$ cat src/rtl/multi_gate_filtered_pkg.sv
// Shared gate operation codes and elaboration-time helpers for multi_gate_filtered.
package multi_gate_filtered_pkg;

  // Reduction operator selected by the mode input.
  typedef enum logic [1:0] {
    GATE_AND  = 2'b00,
    GATE_OR   = 2'b01,
    GATE_XOR  = 2'b10,
    GATE_NAND = 2'b11
  } gate_mode_e;

  // Ceiling log2, used only for sizing at elaboration.
  function automatic int unsigned clog2(input int unsigned v);
    int unsigned r;
    r = 0;
    for (int unsigned i = 0; i < 32; i++) begin
      if ((64'(1) << i) < 64'(v)) r = i + 1;
    end
    return r;
  endfunction

endpackage

$ cat src/rtl/multi_gate_filtered_chan_debounce.sv
// One-bit synchroniser plus glitch filter: a new level is accepted only after
// FILT_CYCLES consecutive synchronised samples disagree with the held level.
module multi_gate_filtered_chan_debounce
  import multi_gate_filtered_pkg::*;
#(
  parameter int unsigned FILT_CYCLES = 4
) (
  input  logic clk,
  input  logic rst,
  input  logic raw,
  output logic filt
);

  localparam int unsigned            CNT_W   = clog2(FILT_CYCLES) + 1;
  localparam logic [CNT_W-1:0]       CNT_MAX = CNT_W'(FILT_CYCLES - 1);

  logic             s1;
  logic             s2;
  logic [CNT_W-1:0] cnt;

  // Two-flop synchroniser followed by the consecutive-disagreement counter.
  always_ff @(posedge clk or posedge rst) begin
    if (rst) begin
      s1   <= 1'b0;
      s2   <= 1'b0;
      cnt  <= '0;
      filt <= 1'b0;
    end else begin
      s1 <= raw;
      s2 <= s1;
      if (s2 == filt) begin
        cnt <= '0;
      end else if (cnt == CNT_MAX) begin
        filt <= s2;
        cnt  <= '0;
      end else begin
        cnt <= cnt + CNT_W'(1);
      end
    end
  end

endmodule

$ cat src/rtl/multi_gate_filtered.sv
// Registered multi-input gate over debounced channels with a change pulse.
module multi_gate_filtered
  import multi_gate_filtered_pkg::*;
#(
  parameter int unsigned CHANNELS    = 4,
  parameter int unsigned FILT_CYCLES = 4
) (
  input  logic                clk,
  input  logic                rst,
  input  logic [CHANNELS-1:0] in_bits,
  input  logic [CHANNELS-1:0] chan_en,
  input  logic [1:0]          mode,
  output logic                gate_out,
  output logic                change,
  output logic [CHANNELS-1:0] filt_bits
);

  logic                primed;
  logic                next_out_c;
  logic [CHANNELS-1:0] and_view_c;
  logic [CHANNELS-1:0] or_view_c;

  // One debounced filter per channel.
  for (genvar i = 0; i < CHANNELS; i++) begin : g_chan
    multi_gate_filtered_chan_debounce #(
      .FILT_CYCLES(FILT_CYCLES)
    ) u_deb (
      .clk  (clk),
      .rst  (rst),
      .raw  (in_bits[i]),
      .filt (filt_bits[i])
    );
  end

  // Masked channels take the identity of the selected operator.
  always_comb begin
    and_view_c = filt_bits | ~chan_en;
    or_view_c  = filt_bits & chan_en;
    next_out_c = 1'b0;
    case (mode)
      GATE_AND:  next_out_c = &and_view_c;
      GATE_OR:   next_out_c = |or_view_c;
      GATE_XOR:  next_out_c = ^or_view_c;
      GATE_NAND: next_out_c = ~(&and_view_c);
      default:   next_out_c = 1'b0;
    endcase
  end

  // Output register; the first evaluation after reset never pulses change.
  always_ff @(posedge clk or posedge rst) begin
    if (rst) begin
      gate_out <= 1'b0;
      change   <= 1'b0;
      primed   <= 1'b0;
    end else begin
      gate_out <= next_out_c;
      change   <= primed & (next_out_c != gate_out);
      primed   <= 1'b1;
    end
  end

endmodule

$ cat config.mk
export PLATFORM = ihp-sg13g2
export DESIGN_NAME = multi_gate_filtered
export DESIGN_NICKNAME = d
export VERILOG_FILES = /design/src/rtl/multi_gate_filtered_pkg.sv /design/src/rtl/multi_gate_filtered_chan_debounce.sv /design/src/rtl/multi_gate_filtered.sv
export SDC_FILE = /design/constraint.sdc
export NUM_CORES = 1
export LEC_CHECK = 0
export BUFFER_PORTS_ARGS = -buffer_cell sg13g2_buf_2
export CELL_PAD_IN_SITES_DETAIL_PLACEMENT = 0
export CELL_PAD_IN_SITES_GLOBAL_PLACEMENT = 1
export CORE_MARGIN = 20
export CORE_UTILIZATION = 42
export CTS_BUF_LIST = sg13g2_buf_2
export CTS_CLUSTER_SIZE = 5
export DETAILED_ROUTE_END_ITERATION = 8
export HOLD_SLACK_MARGIN = 0.03
export PLACE_DENSITY = 0.8
export SYNTH_ARGS = -nofsm -noshare
export SYNTH_HDL_FRONTEND = slang
export SYNTH_HIERARCHICAL = 1
export SYNTH_SLANG_ARGS = --single-unit
export TNS_END_PERCENT = 20
$ cat constraint.sdc
create_clock -name clk -period 1.1 [get_ports clk]
set_clock_uncertainty 0.15 [all_clocks]
set_input_delay 0.055 -clock clk [delete_from_list [all_inputs] [get_ports clk]]
set_output_delay 0.055 -clock clk [all_outputs]
set_load 0.05 [all_outputs]
$ cat ihp-sg13g2_excerpts/config.mk
# Some lines of ihp-sg13g2/config.mk
# A value set with ?= is a default, which the design's own settings replace.
export DONT_USE_CELLS += \
sg13g2_lgcp_1 \
sg13g2_sighold \
sg13g2_slgcp_1 \
sg13g2_dfrbp_2
export MIN_ROUTING_LAYER    ?= Metal2
export MAX_ROUTING_LAYER    ?= Metal5
$ cat ihp-sg13g2_excerpts/tech.lef
# Some lines of ihp-sg13g2/lef/sg13g2_tech.lef
LAYER Metal1
  TYPE ROUTING ;
  DIRECTION HORIZONTAL ;
  PITCH 0.42 ;
  WIDTH 0.16 ;
END Metal1
LAYER Metal2
  TYPE ROUTING ;
  DIRECTION VERTICAL ;
  PITCH 0.48 ;
  WIDTH 0.20 ;
END Metal2
LAYER Metal3
  TYPE ROUTING ;
  DIRECTION HORIZONTAL ;
  PITCH 0.42 ;
  WIDTH 0.20 ;
END Metal3
LAYER Metal4
  TYPE ROUTING ;
  DIRECTION VERTICAL ;
  PITCH 0.48 ;
  WIDTH 0.20 ;
END Metal4
LAYER Metal5
  TYPE ROUTING ;
  DIRECTION HORIZONTAL ;
  PITCH 0.42 ;
  WIDTH 0.20 ;
END Metal5
# Some lines of ihp-sg13g2/lef/sg13g2_stdcell.lef
SITE CoreSite
  CLASS CORE ;
  SIZE 0.48 BY 3.78 ;
END CoreSite
$ cat ihp-sg13g2_excerpts/setRC.tcl
# Some lines of ihp-sg13g2/setRC.tcl
# kohm/um and pF/um, for estimates until the routed wires are extracted.
set_layer_rc -layer Metal2 -resistance 2.53519E-03 -capacitance 1.69121E-04
set_layer_rc -layer Metal3 -resistance 1.54329E-03 -capacitance 1.82832E-04
set_layer_rc -layer Metal4 -resistance 6.31424E-04 -capacitance 1.66454E-04
set_layer_rc -layer Metal5 -resistance 6.84051E-04 -capacitance 8.57431E-05
set_wire_rc -signal -resistance 2.07259E-03 -capacitance 1.73072E-04
set_wire_rc -clock -resistance 2.48603E-03 -capacitance 1.44812E-04
$ cat ihp-sg13g2_excerpts/cells.lib
/* Excerpt of the cell library that the flow read, with its values unchanged. Cells: for some kinds
   of gate, the type with the most total area after synthesis of run 1. It also covers part of the
   worst setup path after layout of run 1. Some of that path's arcs have their delay table, with
   only the index points near the path's slews and loads. Where several tables fit an arc's edges,
   the slowest sets its delay; tables that set no delay on this path are left out. Further tables
   are examples, with their first few index points only. Everything else is left out. */
/* ihp-sg13g2/lib/sg13g2_stdcell_typ_1p20V_25C.lib */
library (sg13g2_stdcell_typ_1p20V_25C) {
  delay_model : table_lookup;
  capacitive_load_unit (1,pf);
  leakage_power_unit : "1pW";
  time_unit : "1ns";
  voltage_unit : "1V";
  nom_temperature : 25;
  nom_voltage : 1.2;
  operating_conditions (sg13g2_stdcell_typ_1p20V_25C) {
    process : 1;
    temperature : 25;
    voltage : 1.2;
  }
  lu_table_template (TIMING_DELAY_7x7ds1) {
    variable_1 : input_net_transition;
    variable_2 : total_output_net_capacitance;
  }
  power_lut_template (passive_POWER_7x1ds1) {
    variable_1 : input_transition_time;
  }
  cell (sg13g2_a22oi_1) {
    area : 10.8486;
    pin (Y) {
      direction : "output";
      function : "!((A1*A2)+(B1*B2))";
      timing () {
        related_pin : "A1";
        timing_sense : negative_unate;
        timing_type : combinational;
        when : "(A2 * B1)";
        cell_rise (TIMING_DELAY_7x7ds1) {
          index_1 ("0.0186, 0.0966, 0.174");
          index_2 ("0.001, 0.0234");
          values ( \
            "0.0540753, 0.18555", \
            "0.082028, 0.218856", \
            "0.0986505, 0.246579" \
          );
        }
      }
    }
    pin (A1) {
      direction : "input";
      capacitance : 0.00310361;
    }
    pin (A2) {
      direction : "input";
      capacitance : 0.00309569;
    }
    pin (B1) {
      direction : "input";
      capacitance : 0.00303787;
    }
    pin (B2) {
      direction : "input";
      capacitance : 0.00301539;
    }
  }
  cell (sg13g2_dfrbpq_1) {
    area : 48.9888;
    cell_leakage_power : 510.516;
    pin (Q) {
      direction : "output";
      function : "IQ";
    }
    pin (CLK) {
      direction : "input";
      capacitance : 0.00276968;
      internal_power () {
        rise_power (passive_POWER_7x1ds1) {
          index_1 ("0.0186, 0.0966, 0.174");
          values ( \
            "0.0110468, 0.0106605, 0.0106869" \
          );
        }
      }
    }
    pin (D) {
      direction : "input";
      capacitance : 0.00141962;
    }
    pin (RESET_B) {
      direction : "input";
      capacitance : 0.00508666;
    }
    ff (IQ,IQN) {
      clear : "RESET_B'";
      clocked_on : "CLK";
      next_state : "D";
    }
  }
  cell (sg13g2_dfrbpq_2) {
    area : 50.8032;
    pin (Q) {
      direction : "output";
      function : "IQ";
      timing () {
        related_pin : "CLK";
        timing_sense : non_unate;
        timing_type : rising_edge;
        cell_rise (TIMING_DELAY_7x7ds1) {
          index_1 ("0.0186, 0.0966, 0.174");
          index_2 ("0.001, 0.0468");
          values ( \
            "0.167479, 0.239245", \
            "0.205028, 0.276785", \
            "0.230715, 0.302456" \
          );
        }
      }
    }
    pin (CLK) {
      direction : "input";
      capacitance : 0.00277906;
    }
    pin (D) {
      direction : "input";
      capacitance : 0.00142328;
    }
    pin (RESET_B) {
      direction : "input";
      capacitance : 0.00513072;
    }
    ff (IQ,IQN) {
      clear : "RESET_B'";
      clocked_on : "CLK";
      next_state : "D";
    }
  }
  cell (sg13g2_inv_1) {
    area : 5.4432;
    cell_leakage_power : 63.0032;
    pin (Y) {
      direction : "output";
      function : "!(A)";
    }
    pin (A) {
      direction : "input";
      capacitance : 0.00286745;
    }
  }
  cell (sg13g2_mux2_1) {
    area : 18.144;
    cell_leakage_power : 246.339;
    pin (X) {
      direction : "output";
      function : "(!S*A0)+(S*A1)";
      timing () {
        related_pin : "S";
        timing_sense : negative_unate;
        timing_type : combinational;
        when : "(A0 * !A1)";
        cell_fall (TIMING_DELAY_7x7ds1) {
          index_1 ("0.0966, 0.174");
          index_2 ("0.001, 0.0234, 0.039");
          values ( \
            "0.171992, 0.237997, 0.274246", \
            "0.193266, 0.259153, 0.295551" \
          );
        }
      }
    }
    pin (A0) {
      direction : "input";
      capacitance : 0.00278055;
    }
    pin (A1) {
      direction : "input";
      capacitance : 0.00288461;
    }
    pin (S) {
      direction : "input";
      capacitance : 0.00505031;
    }
  }
  cell (sg13g2_nor2_1) {
    area : 7.2576;
    cell_leakage_power : 82.9235;
    pin (Y) {
      direction : "output";
      function : "!(A+B)";
    }
    pin (A) {
      direction : "input";
      capacitance : 0.00304068;
    }
    pin (B) {
      direction : "input";
      capacitance : 0.00291906;
    }
  }
  cell (sg13g2_nor2b_2) {
    area : 12.7008;
    pin (Y) {
      direction : "output";
      function : "!(A+!B_N)";
      timing () {
        related_pin : "A";
        timing_sense : negative_unate;
        timing_type : combinational;
        cell_fall (TIMING_DELAY_7x7ds1) {
          index_1 ("0.0186, 0.0966, 0.174");
          index_2 ("0.001, 0.0468, 0.078");
          values ( \
            "0.0200522, 0.0762119, 0.112291", \
            "0.0392955, 0.122412, 0.161426", \
            "0.0494213, 0.157155, 0.202748" \
          );
        }
      }
    }
    pin (A) {
      direction : "input";
      capacitance : 0.00567165;
    }
    pin (B_N) {
      direction : "input";
      capacitance : 0.00268047;
    }
  }
  cell (sg13g2_xnor2_1) {
    area : 14.5152;
    cell_leakage_power : 194.767;
    pin (Y) {
      direction : "output";
      function : "!(A^B)";
    }
    pin (A) {
      direction : "input";
      capacitance : 0.00562179;
    }
    pin (B) {
      direction : "input";
      capacitance : 0.00508831;
    }
  }
}
**Yosys cells after proc, flatten, opt, wreduce, memory -nomap -nowiden**

Cells that the tools add are included.

- Add/sub/neg operators: 4
- Equal/unequal tests: 12
- Mux-type cells: 9
- Bitwise operators: 9
- Reductions and logical operators: 8

Operators with widths:

| operator | number |
|---|---|
| 3-bit 2-to-1 mux | 8 |
| 3-bit by 1-bit adder with 3-bit output, second input constant | 4 |
| 3-bit by 2-bit equality test with 1-bit output, second input constant | 4 |
| 2-bit AND reduction | 4 |
| 1-bit NOT | 5 |
| 4-bit bitwise AND | 1 |
| 1-bit equality test | 4 |
| 2-bit equality test, second input constant | 2 |
| 4-bit NOT | 1 |
| 4-bit bitwise OR | 1 |
| 1-bit one-hot mux with 4 select lines | 1 |
| 4-bit AND reduction | 1 |
| 4-bit OR reduction | 1 |
| 4-bit XOR reduction | 1 |
| 2-bit by 1-bit equality test with 1-bit output, second input constant | 1 |
| 2-bit logical NOT | 1 |
| 1-bit bitwise AND | 1 |
| 1-bit != test | 1 |

- Bits in registers: 27
- Input bits: 12
- Output and inout bits: 6

**Longest topological paths before layout**

Gate-level depths: netlist of run 1.

- Depth after elaboration: 7
- Gate-level depth with buffers: 5
- Gate-level depth less buffers: 5

**Cells and area by module**

The synthesis of run 1 kept the hierarchy.

Modules (own cells, without submodules):

| module | instances | cells an instance | area an instance (um2) |
|---|---|---|---|
| multi_gate_filtered_chan_debounce | 4 | 16 | 397.4 |
| multi_gate_filtered | 1 | 27 | 400.9 |

**Worst setup path after synthesis of run 1**

Ideal clock, no wire load.

- Kind: reg-to-reg
- From: reg g_chan[2].u_deb.filt
- To: reg change
- Setup time: 122 ps
- Arrival time: 1035 ps
- Data required time: 828 ps
- Setup slack: -207 ps
- Stages on the path, launching flop included: 6
- Path buffers: 0
- Clock period less this slack: 1307 ps
- Cell sequence: dfrbpq_1 nor2b_1 nor4_2 mux2_1 a22oi_1 mux2_1

- Longest elaborated chain between the ends: 6
- Elaborated cells on any way between the ends: 9
- Classes of those cells: eq/ne (1); mux (1); bitwise (4); reduce/logical (3)

RTL lines:

| what | line | text |
|---|---|---|
| from (decl) | multi_gate_filtered_chan_debounce.sv:11 | `output logic filt` |
| from (signal assigned) | multi_gate_filtered_chan_debounce.sv:27 | `filt <= 1'b0;` |
| from (signal assigned) | multi_gate_filtered_chan_debounce.sv:34 | `filt <= s2;` |
| 4-bit bitwise OR | multi_gate_filtered.sv:37 | `and_view_c = filt_bits \| ~chan_en;` |
| 4-bit AND reduction | multi_gate_filtered.sv:41, multi_gate_filtered.sv:44 |  |
| 1-bit NOT | multi_gate_filtered.sv:44 | `GATE_NAND: next_out_c = ~(&and_view_c);` |
| 1-bit one-hot mux with 4 select lines * | multi_gate_filtered.sv:40 | `case (mode)` |
| 1-bit != test * | multi_gate_filtered.sv:57 | `change <= primed & (next_out_c != gate_out);` |
| 1-bit bitwise AND * | multi_gate_filtered.sv:57 |  |
| to (signal assigned) | multi_gate_filtered.sv:57 |  |
| to (decl) | multi_gate_filtered.sv:14 | `output logic change,` |

Mark *: on every way between the ends. The rest lies on a longest branch, timed or not.
A chain may end at the register's enable or synchronous reset.

**Final worst setup path of run 1**

- From: reg g_chan[1].u_deb.filt
- To: reg change

- Longest elaborated chain between the ends: 6
- Elaborated cells on any way between the ends: 9
- Classes of those cells: eq/ne (1); mux (1); bitwise (4); reduce/logical (3)

RTL lines:

| what | line |
|---|---|
| from (decl) | multi_gate_filtered_chan_debounce.sv:11 |
| from (signal assigned) | multi_gate_filtered_chan_debounce.sv:27 |
| from (signal assigned) | multi_gate_filtered_chan_debounce.sv:34 |
| 4-bit bitwise OR | multi_gate_filtered.sv:37 |
| 4-bit AND reduction | multi_gate_filtered.sv:41, multi_gate_filtered.sv:44 |
| 1-bit NOT | multi_gate_filtered.sv:44 |
| 1-bit one-hot mux with 4 select lines * | multi_gate_filtered.sv:40 |
| 1-bit != test * | multi_gate_filtered.sv:57 |
| 1-bit bitwise AND * | multi_gate_filtered.sv:57 |

Marks and branches as above.

**Use of the excerpt's cells after synthesis of run 1**

Instances and area:

| cell | number | total area (um2) |
|---|---|---|
| dfrbpq_1 | 27 | 1322.7 |
| xnor2_1 | 10 | 145.2 |
| mux2_1 | 6 | 108.9 |
| nor2_1 | 9 | 65.3 |
| inv_1 | 11 | 59.9 |
| nor2b_2 | 1 | 12.7 |
| a22oi_1 | 1 | 10.8 |
| types not in the excerpt (10) | 26 | 264.9 |
| total | 91 | 1990.4 |

**Slew, load and delay along the final worst setup path of run 1**

With extracted wires. A load is pins plus wire; the timer also models wire resistance, so a delay can differ from the table's value at that load.

- Kind: reg-to-reg
- Clock arrival at the launching flip-flop: 0.1950 ns

Arc by arc:

| cell | pins | edges | wire delay to the input (ns) | slew at the input (ns) | output load (pF) | arc delay (ns) |
|---|---|---|---|---|---|---|
| dfrbpq_2 | CLK to Q | rise to rise | 0.0000 | 0.0713 | 0.0129 | 0.2115 |
| nor2b_2 | A to Y | rise to fall | 0.0001 | 0.0398 | 0.0062 | 0.0325 |
| nor4_2 | A to Y | fall to rise | 0.0000 | 0.0273 | 0.0060 | 0.1441 |
| mux2_1 | S to X | rise to fall | 0.0000 | 0.1114 | 0.0037 | 0.1841 |
| a22oi_1 | A1 to Y | fall to rise | 0.0000 | 0.0370 | 0.0096 | 0.1118 |
| mux2_1 | S to X | rise to fall | 0.0001 | 0.1178 | 0.0021 | 0.1810 |

- Arrival time: 1.0602 ns
- Data required time: 1.0386 ns
- Setup slack: -0.0216 ns

==> results of run 1 <==
-- stage by stage --
step / power [mW] / TNS [ps]
CTS: 2.803 / -28.62
global route: 2.914 / -127.9
detailed placement: 2.474 / -13.56
finish: 2.772 / -21.60
global placement: 2.454 / 0
floorplan: 2.266 / -95.17
-- cells in the final DEF, fill, tap and decap left out, types with 5 or more instances in the layout --
cell                  instances
sg13g2_inv_1                 12
sg13g2_dfrbpq_1              23
sg13g2_nor2_1                 9
sg13g2_buf_2                 24
sg13g2_dlygate4sd3_1          5
sg13g2_xnor2_1               10
sg13g2_mux2_1                 6
sg13g2_buf_1                  5
sg13g2_and2_1                 5
-- sequential cells by signal, summed over array words and instances, names as in the netlist --
name / cells
primed: 1
g_chan.u_deb/s1: 4
g_chan.u_deb/filt: 4
change: 1
g_chan.u_deb/cnt: 12
gate_out: 1
g_chan.u_deb/s2: 4
-- how the worst min path moves through the flow --
stage / cells past startpoint / slack (ps) / from / endpoint
final: 5 / 40 / mode[0] / gate_out
after global routing: 5 / 60 / mode[0] / gate_out
after CTS: 5 / 40 / mode[0] / gate_out
after detailed placement: 1 / -4 / in_bits[0] / g_chan[0].u_deb/s1
after global placement: 1 / -4 / in_bits[0] / g_chan[0].u_deb/s1
after floorplan: 0 / -60 / in_bits[0] / g_chan[0].u_deb/s1
-- layout make-up --
cell class | instances | area, sq um
multi-input cells | 52 | 607.8
flip-flops and latches | 27 | 1330
tie cells | 1 | 7.258
inverters | 11 | 59.88
clock buffers | 7 | 63.50
repair buffers | 27 | 272.2
clock inverters | 1 | 5.443
fillers | 241 | 2065
-- worst reg2reg max path, stage by stage, from the launching register on --
cell	delay [ps]
sg13g2_dfrbpq_2	210
sg13g2_nor2b_2	30
sg13g2_nor4_2	140
sg13g2_mux2_1	180
sg13g2_a22oi_1	110
sg13g2_mux2_1	180
-- routing by layer --
metal	up-vias	GRT usage (%)	wire (um)
Metal1	378	-	-
Metal2	277	8.085	1379
Metal3	2	5.615	1150
Metal4	0	0	19
Metal5	-	0	0
-- cell families after synthesis --
| logic type | share of synthesized area, % |
|---|---|
| buf+inv | 3.008 |
| compound gates | 0.5451 |
| other cells | 0.3646 |
| mux | 5.470 |
| xor+xnor | 8.022 |
| flops | 66.46 |
| simple gates | 16.14 |
-- what timing repair did --
action	4_1_cts	5_1_grt
gates cloned	0	0
endpoints found under the hold margin	7	0
hold buffers	5	0
setup endpoints to repair	1	2
gates resized for setup	1	1
-- power by group --
part,total (mW),switching [mW],internal (mW)
Sequential,1.75,0.112,1.64
Clock,0.319,0.191,0.129
Combinational,0.704,0.393,0.311
Total,2.77,0.695,2.08
==> run summary, run 1 <==
====================================================================================
Crit path buf inv count                                                            0
Total number of vias                                                             657
Total power density per cell area                                       1182 mW/mm^2
Worst-case register-to-register setup slack                                   -20 ps
Placed wire-length estimate                                                 2.036 mm
1st-iter DRT viols                                                                18
Worst min-delay path category                                                 in2reg
Fin. max-slew vios                                                                 0
Number of instances in the placed design                                         113
Endpoint arrival time on the critical path                                   1060 ps
Number of sinks driven by the clock tree                                          27
Max-slew headroom at the worst pin                                            93.52%
First-pass GRT wire length                                                  4.305 mm
Worst Hold Slack                                                            43.17 ps
Fmax                                                                      0.8916 GHz
Depth of the critical timing path with buffers and inverters included              5
Critical path type                                                           reg2reg
Synth Cell Area                                                         0.001990 sq mm
Library cell used as clock root buffer                                  sg13g2_buf_2
Number of failing setup endpoints in the final timing report                       1
Period utilization                                                            102.0%
Vert. Die Dim                                                               108.8 um
Final std cells w/o fill                                                         126
Clock tree from TritonCTS                                                      built
Timing endpoint of the critical path                                          change
Cell family with most CP delay                                          multiplexers
Maximum ir drop on the vdd rail                                           0.006482 V
Largest incremental delay on the critical path                                210 ps
Flip-flop and latch count after synthesis                                         27
Synthesis warning total                                                            7
Req. time, crit path                                                         1040 ps
Number of library cell types mapped by synthesis                                  17
Average footprint of a synthesized cell                                  21.87 sq um
Detailed-routing iteration count for the pre-antenna-repair pass                   4
Violated checks                                                         setup timing
DR DRC count                                                                       0
Bufs on Longest Clock Path                                                         2
Number of nets in the layout                                                     137
Maximum number of pins on one net before global-route repair                       9
Final weighted congestion of routability-driven global placement              0.5163
Initial core utilization                                                      45.13%
Unrepaired setup endpoints after global routing                                  yes
Area contributors post-synth                                            sg13g2_dfrbpq_1 66%, sg13g2_xnor2_1 7.3%, sg13g2_mux2_1 5.5%
Placement-stage worst setup slack                                          -13.56 ps
Layout area overhead                                                          17.87%
Most repeated cell in the gate-level netlist after synthesis            sg13g2_dfrbpq_1
Setup ws final                                                             -21.60 ps
Final antenna diode count                                                          0
FF-to-FF path depth                                                                5
Final-report hold violation count                                                  0
Startpoint Class                                                                flop
Setup bufs post-CTS                                                                0
Time the final worst path needs with I/O delays and setup                    1122 ps
Portion of the post-synthesis area used by sequential elements                66.46%
Top-Level Pins                                                                    18
Share of layout cells above drive strength 1                                  25.40%
Cell-by-cell trace of the critical path                                 nor2b_2, nor4_2, mux2_1, a22oi_1, mux2_1
Final core utilization                                                        53.19%
Clock insertion delay at the later pin of the skew report                     200 ps
Gate Count Post-Synth                                                             91
Area of the core                                                        0.004411 sq mm
Cell with the biggest individual delay on the critical path             sg13g2_dfrbpq_2
Worst reg2reg path endpoint                                                   change
Post-synth top flop                                                     sg13g2_dfrbpq_1
Cell repeated most along the worst path                                 sg13g2_mux2_1
Area share of the largest cell type after synthesis                           66.46%
Placement Rows                                                                    17
Clock transition at the registers of the reported paths                        70 ps
Post-Syn Nets                                                                    103
Via/cell ratio                                                                 5.214
Num CTS Buffers                                                                    5
Die area                                                                0.01185 sq mm
Tot GR Track Use                                                              3.353%
Worst Setup SP                                                          g_chan[1].u_deb/filt
Critical path capture point type                                                flop
Port bufs                                                                         17
Sum of overflow across all layers after global routing                             0
Outcome                                                                 finished, violations left
Max-fanout violation count                                                         0
Number of tapcells                                                                 0
Max Cap Violations                                                                 0
Crit path max fanout                                                               3
Width of the chip                                                           108.8 um
Cell type contributing the most total cell area after synthesis         sg13g2_dfrbpq_1
Leakage power                                                               141.5 nW
Total wire length after detailed routing                                    2.550 mm
Actual transition at the worst max-transition pin                           162.4 ps
Remaining antenna violation count after routing                                    0
Cell area after placement                                               0.002188 sq mm
Top cells by instance count after synthesis                             27 x sg13g2_dfrbpq_1, 11 x sg13g2_inv_1, 10 x sg13g2_xnor2_1
Number of levels in the clock H-tree                                               2
Launch point of the worst reg-to-reg path                               g_chan[1].u_deb/filt
Number of global-route vias before repair                                        726
Final std cell area, no fill                                            0.002346 sq mm
Routed WL per cell                                                          20.24 um
Number of antenna violations at the first check in global routing                  0
====================================================================================
(Power assumes the default switching activity.)
==> run 2: changes to the inputs <==
- ABC_AREA: unset -> 1
- CORE_UTILIZATION: 42 -> 41
==> run 2 against run 1 <==
Total power grew 2.0%. Sequential share of layout area fell by 3.5 points. The run now ends clean. Critical endpoint unchanged. Clock power up 3%. Wire length increased by 9.5%. Cell count grew 23%. Fmax is 8.0% higher. First-iteration DRC count grew 110%. Synthesized cell count is 31% higher. Non-clock buffer count is 1 higher.
==> run summary, run 2 <==
==================================================================================
Critical path type                                                         reg2reg
Fin. max-slew vios                                                               0
Synth Cell Area                                                       0.002110 sq mm
Endpoint arrival time on the critical path                                  980 ps
Number of global-route vias before repair                                      819
Dominant combinational cell family by area after synthesis            simple AND/OR/NAND/NOR gates
First-pass GRT wire length                                                4.507 mm
Number of sinks driven by the clock tree                                        27
Average footprint of a synthesized cell                                17.73 sq um
Placement Rows                                                                  18
Area of the core                                                      0.004866 sq mm
Initial core utilization                                                    43.36%
Number of tapcells                                                               0
Post-synthesis mux area share                                                   0%
Post-Syn Nets                                                                  131
Remaining antenna violation count after routing                                  0
Top cells by instance count after synthesis                           27 x sg13g2_dfrbpq_1, 22 x sg13g2_inv_1, 13 x sg13g2_nor2_1, 13 x sg13g2_nor3_1, 12 x sg13g2_nand2_2
Flip-flop count of the largest register, all copies and words added             12
Commonest non-fill, non-tap cell in the layout                        sg13g2_buf_2
Clock tree from TritonCTS                                                    built
Critical path capture point type                                              flop
Startpoint Class                                                              flop
Bufs on Longest Clock Path                                                       2
Crit path max fanout                                                             3
Total wire length after detailed routing                                  2.792 mm
Total number of vias                                                           793
Share of layout cells above drive strength 1                                29.03%
Cell with the biggest individual delay on the critical path           sg13g2_dfrbpq_2
Worst Hold Slack                                                          55.19 ps
1st-iter DRT viols                                                              38
Routed WL per cell                                                        18.01 um
Worst Setup SP                                                        g_chan[2].u_deb/filt
Synthesized-area fraction occupied by xor and xnor cells                    5.503%
Number of nets in the layout                                                   166
Compound-cell area share of the yosys netlist                               1.720%
Final weighted congestion of routability-driven global placement            0.4868
Max-slew headroom at the worst pin                                          93.08%
Max Cap Violations                                                               0
Most repeated cell in the gate-level netlist after synthesis          sg13g2_dfrbpq_1
Unrepaired setup endpoints after global routing                                 no
Time the final worst path needs with I/O delays and setup                  1039 ps
Vert. Die Dim                                                             111.7 um
Clock transition at the registers of the reported paths                      80 ps
Cell repeated most along the worst path                               sg13g2_nand2_2
Placed wire-length estimate                                               2.161 mm
Via/cell ratio                                                               5.116
Flip-flop and latch count after synthesis                                       27
Die area                                                              0.01249 sq mm
Min-delay src                                                         g_chan[0].u_deb/s1
Number of antenna violations at the first check in global routing                0
Layout area overhead                                                        18.49%
Area share of the largest cell type after synthesis                         62.68%
Final-report hold violation count                                                0
Outcome                                                               complete, no violations
Worst min-delay path category                                              reg2reg
Largest incremental delay on the critical path                              220 ps
Number of library cell types mapped by synthesis                                15
Top-Level Pins                                                                  18
Num CTS Buffers                                                                  5
Cell-by-cell trace of the critical path                               nand2_2, xor2_1, nand2_1, nand3_1, nand2_2, nand2_2, nand2_2, nor2b_2
Number of failing setup endpoints in the final timing report                     0
Commonest cells after routing, fill and taps aside                    24 x sg13g2_buf_2, 23 x sg13g2_dfrbpq_1, 22 x sg13g2_inv_1
Setup tns final                                                               0 ps
Cell type contributing the most total cell area after synthesis       sg13g2_dfrbpq_1
Gate Count Post-Synth                                                          119
Tot GR Track Use                                                            3.447%
Number of levels in the clock H-tree                                             2
Area contributors post-synth                                          sg13g2_dfrbpq_1 63%, sg13g2_nand2_2 6.2%, sg13g2_inv_1 5.7%
Width of the chip                                                         111.7 um
Actual transition at the worst max-transition pin                         173.5 ps
Reg with most FFs                                                     g_chan.u_deb/cnt
Synthesis warning total                                                          7
Fmax                                                                    0.9629 GHz
Max-fanout violation count                                                       0
Clock insertion delay at the later pin of the skew report                   210 ps
Maximum number of pins on one net before global-route repair                     9
Leakage power                                                             162.8 nW
Final antenna diode count                                                        0
Sum of overflow across all layers after global routing                           0
Simple-gate share of the synthesized area                                   24.08%
Total power density per cell area                                     1131 mW/mm^2
Final-layout fill cell count                                                   273
Post-synth top flop                                                   sg13g2_dfrbpq_1
Period utilization                                                          94.41%
Detailed-routing iteration count for the pre-antenna-repair pass                 4
Req. time, crit path                                                       1040 ps
Maximum ir drop on the vdd rail                                          0.01018 V
DR DRC count                                                                     0
Library cell used as clock root buffer                                sg13g2_buf_2
Portion of the post-synthesis area used by sequential elements              62.68%
Launch point of the worst reg-to-reg path                             g_chan[2].u_deb/filt
Port bufs                                                                       17
==================================================================================
[run 2: changes by cell type in the layout (fill, tap and decap cells not counted), sizes merged, moves of 4 or more]
cell	previous run	this run
and2	5	0
mux2	6	0
nand2	4	18
nor2	9	13
nor3	4	13
nand3b	4	0
xnor2	10	6
inv	12	23
nor2b	5	10
[run 2: cell type report]
type	count	area [sq um]	share of cell area [%]
Clock inverter	1	5.443	0.2177
Timing Repair Buffer	28	297.6	11.90
Multi-Input combinational cell	69	675.0	27.00
Sequential cell	27	1330	53.19
Clock buffer	7	63.50	2.540
Inverter	22	121.6	4.862
Tie cell	1	7.258	0.2903
[run 2: cells by family (layout without fill, tap and decap cells)]
kind of cell	Yosys count	count (layout)
AOI/OAI and AO/OA	4	4
buffers and inverters	22	58
other	1	1
and+or+nand+nor	57	57
DFF	27	27
xor gates and xnor gates	8	8
[run 2: per-stage QoR]
stage               util [%]  power [mW]  std cells  worst slack (ps)  area [sq um]
detailed placement     46.68       2.480        136             65.76          2272
CTS                    50.45       2.816        151             26.91          2455
finish                 51.38       2.828        155             61.48          2500
global route           51.38       2.972        155            0.9939          2500
global placement       46.68       2.465        136             95.50          2272
floorplan                  -       2.301        119             26.48          2117
[run 2: worst max-delay path, delay by kind of cell, from the launching register on]
kind,cells,cell delay [ps]
xor+xnor,1,120
flops,1,220
simple gates,7,430
[run 2: worst paths after layout]
check | to | slack [ps] | cells after the start
max | change | 60 | 8
min | g_chan[0].u_deb/s2 | 60 | 0
max reg2reg | change | 60 | 8
min reg2reg | g_chan[0].u_deb/s2 | 60 | 0
max in group asynchronous | g_chan[3].u_deb/cnt[1] | 330 | 3
min in group asynchronous | primed | 360 | 3
[run 2: repair_timing]
item / in CTS / in global routing
hold endpoints to repair: 9 / 0
hold buffers: 7 / 0
endpoints found under the setup margin: 0 / 1
setup buffers: 0 / 4
gates resized for setup: 0 / 4
[run 2: where the power goes]
| group | total [mW] | switching (mW) | internal, mW |
|---|---|---|---|
| logic | 0.767 | 0.459 | 0.308 |
| registers | 1.73 | 0.103 | 1.63 |
| clock network | 0.327 | 0.199 | 0.129 |
[run 2: layer usage]
metal,part of all wire (%),GRT usage [%],routed length [um]
Metal2,54,8.909,1510
Metal3,45,5.352,1260
Metal4,0.75,0,21
Metal5,0,0,0
==> run 3: changes to the inputs <==
- ABC_AREA: 1 -> unset
- CORE_MARGIN: 20 -> 35
- CORE_UTILIZATION: 41 -> 42
- SETUP_SLACK_MARGIN: unset -> 0.5
==> run 3 against run 2 <==
The run now ends with hold timing, setup timing unresolved. Core utilization up 5.9 points. Clock power down 6.4%. Largest power group unchanged. Wire length up 8.8%. Via count down 17%. Critical path type unchanged. Sequential power up 3%. First-iteration DRC count down 58%. Sequential share of layout area down 0.070 points.
==> run summary, run 3 (synthesized netlist as in run 1, its figures left out) <==
==================================================================================
Period utilization                                                          101.0%
Number of sinks driven by the clock tree                                        27
Max-fanout violation count                                                       0
Crit path max fanout                                                             3
Total length of routed Metal4 wires                                           2 um
Time the final worst path needs with I/O delays and setup                  1111 ps
P_int                                                                     2.354 mW
Req. time, crit path                                                       1050 ps
Metal2 Wirelength                                                         1.691 mm
Bufs on Longest Clock Path                                                       2
Seq. cell area                                                        0.001343 sq mm
Number of failing setup endpoints in the final timing report                     1
Clock share of power                                                          9.8%
Share of layout cells above drive strength 1                                35.71%
Clock tree from TritonCTS                                                    built
Max Cap Violations                                                               0
Number of antenna violations at the first check in global routing                0
Final std cell area, no fill                                          0.002527 sq mm
Part of the total power dissipated in combinational logic                    33.1%
CTS Hold Buffers Added                                                           4
Critical path type                                                         reg2reg
Sum of Metal3 wire segment lengths after detailed routing                 1.344 mm
Unrepaired setup endpoints after global routing                                yes
Clock transition at the registers of the reported paths                      70 ps
Via/cell ratio                                                               5.206
Top-Level Pins                                                                  18
Layout area overhead                                                        26.98%
Clock insertion delay at the later pin of the skew report                   210 ps
Startpoint Class                                                              flop
Number of nets in the layout                                                   138
Commonest non-fill, non-tap cell in the layout                        sg13g2_buf_2
Fmax                                                                    0.9001 GHz
Num CTS Buffers                                                                  5
Commonest cells after routing, fill and taps aside                    20 x sg13g2_buf_2, 16 x sg13g2_dfrbpq_1, 12 x sg13g2_inv_1
Maximum number of pins on one net before global-route repair                     9
Final antenna diode count                                                        0
Net switching fraction of the power                                         24.57%
Total wire length after detailed routing                                  3.037 mm
Detailed-routing iteration count for the pre-antenna-repair pass                 4
Total power density per cell area                                     1235 mW/mm^2
Number of tapcells                                                               0
Area of the core                                                      0.004411 sq mm
Final std cells w/o fill                                                       126
Flip-flop count of the largest register, all copies and words added             12
Final weighted congestion of routability-driven global placement            0.4896
Die area                                                              0.01928 sq mm
Fin. max-slew vios                                                               0
Vert. Die Dim                                                             138.8 um
Reg with most FFs                                                     g_chan.u_deb/cnt
Area used by multi-input combinational logic                           618.7 sq um
Number of global-route vias before repair                                      758
Final-layout fill cell count                                                   232
Sum of overflow across all layers after global routing                           0
Placement Rows                                                                  17
Number of levels in the clock H-tree                                             2
FF-to-FF path depth                                                              5
Width of the chip                                                         138.8 um
Leakage power                                                             135.1 nW
Total number of vias                                                           656
First-pass GRT wire length                                                4.831 mm
Endpoint arrival time on the critical path                                 1060 ps
Routed WL per cell                                                        24.10 um
Final-report hold violation count                                                3
Final core utilization                                                      57.30%
Worst min-delay path category                                             in2async
Worst Hold Slack                                                         -1.905 ps
DR top layer                                                                Metal4
Worst-case register-to-register setup slack                                 -10 ps
Violated checks                                                       hold timing, setup timing
Tot GR Track Use                                                            2.256%
Max-slew headroom at the worst pin                                          93.45%
Cell area after placement                                             0.002188 sq mm
Library cell used as clock root buffer                                sg13g2_buf_2
DR DRC count                                                                     0
Maximum ir drop on the vdd rail                                          0.01273 V
Actual transition at the worst max-transition pin                         164.2 ps
Port bufs                                                                       17
Switching power total                                                    0.7670 mW
Tot Pwr                                                                   3.121 mW
1st-iter DRT viols                                                              16
Remaining antenna violation count after routing                                  0
Outcome                                                               finished, violations left
Critical path capture point type                                              flop
Placed wire-length estimate                                               2.379 mm
Number of instances in the placed design                                       113
Initial core utilization                                                    45.13%
Setup ws final                                                           -10.96 ps
Sequential share of power                                                    57.1%
==================================================================================
run 3: critical path, stage by stage, from the launching register on:
cell and delay, ps:
sg13g2_dfrbpq_2 210, sg13g2_nor2b_2 30, sg13g2_nor4_2 140, sg13g2_mux2_1 180, sg13g2_a22oi_1 110, sg13g2_mux2_1 180
run 3: metal layers:
metal | vias to the layer above | track usage [%]
Metal1 | 377 | -
Metal2 | 277 | 5.442
Metal3 | 2 | 3.746
Metal4 | 0 | 0
Metal5 | - | 0
run 3: area by class of cell:
cell class | instances | area share, %
clock inverters | 1 | 0.2154
clock buffers | 6 | 2.154
tie cells | 1 | 0.2871
repair buffers | 28 | 17.37
flip-flops and latches | 27 | 53.12
inverters | 11 | 2.369
multi-input cells | 52 | 24.48
run 3: repair_timing:
| action | 4_1_cts | 5_1_grt |
|---|---|---|
| pin swaps | 0 | 16 |
| endpoints found under the setup margin | 24 | 24 |
| setup buffers | 1 | 1 |
| hold endpoints to repair | 7 | 3 |
| resized for setup | 16 | 16 |
run 3: path summary, 6_finish.rpt:
check | from | end
min reg2reg | g_chan[1].u_deb/s1 | g_chan[1].u_deb/s2
min | rst | change
max in group asynchronous | rst | g_chan[1].u_deb/filt
max | g_chan[1].u_deb/filt | change
min in group clk | mode[0] | gate_out
max reg2reg | g_chan[1].u_deb/filt | change
run 3: power by group through the flow:
stage | clock network [mW] | logic [mW] | registers [mW]
after detailed placement | 0 | 0.713 | 1.77
after CTS | 0.316 | 0.953 | 1.75
after floorplan | 0 | 0.323 | 1.94
final | 0.306 | 1.03 | 1.78
after global placement | 0 | 0.702 | 1.76
after global routing | 0.346 | 1.11 | 1.80
run 3: metrics by stage:
stage	hold WS [ps]	setup TNS, ps	setup WS (ps)
floorplan	-62.77	-95.17	-95.17
global placement	-3.577	0	5.939
detailed placement	-3.395	-5.035	-5.035
CTS	-0.7703	-11.74	-11.74
global route	-9.873	-55.68	-55.68
finish	-1.905	-10.96	-10.96
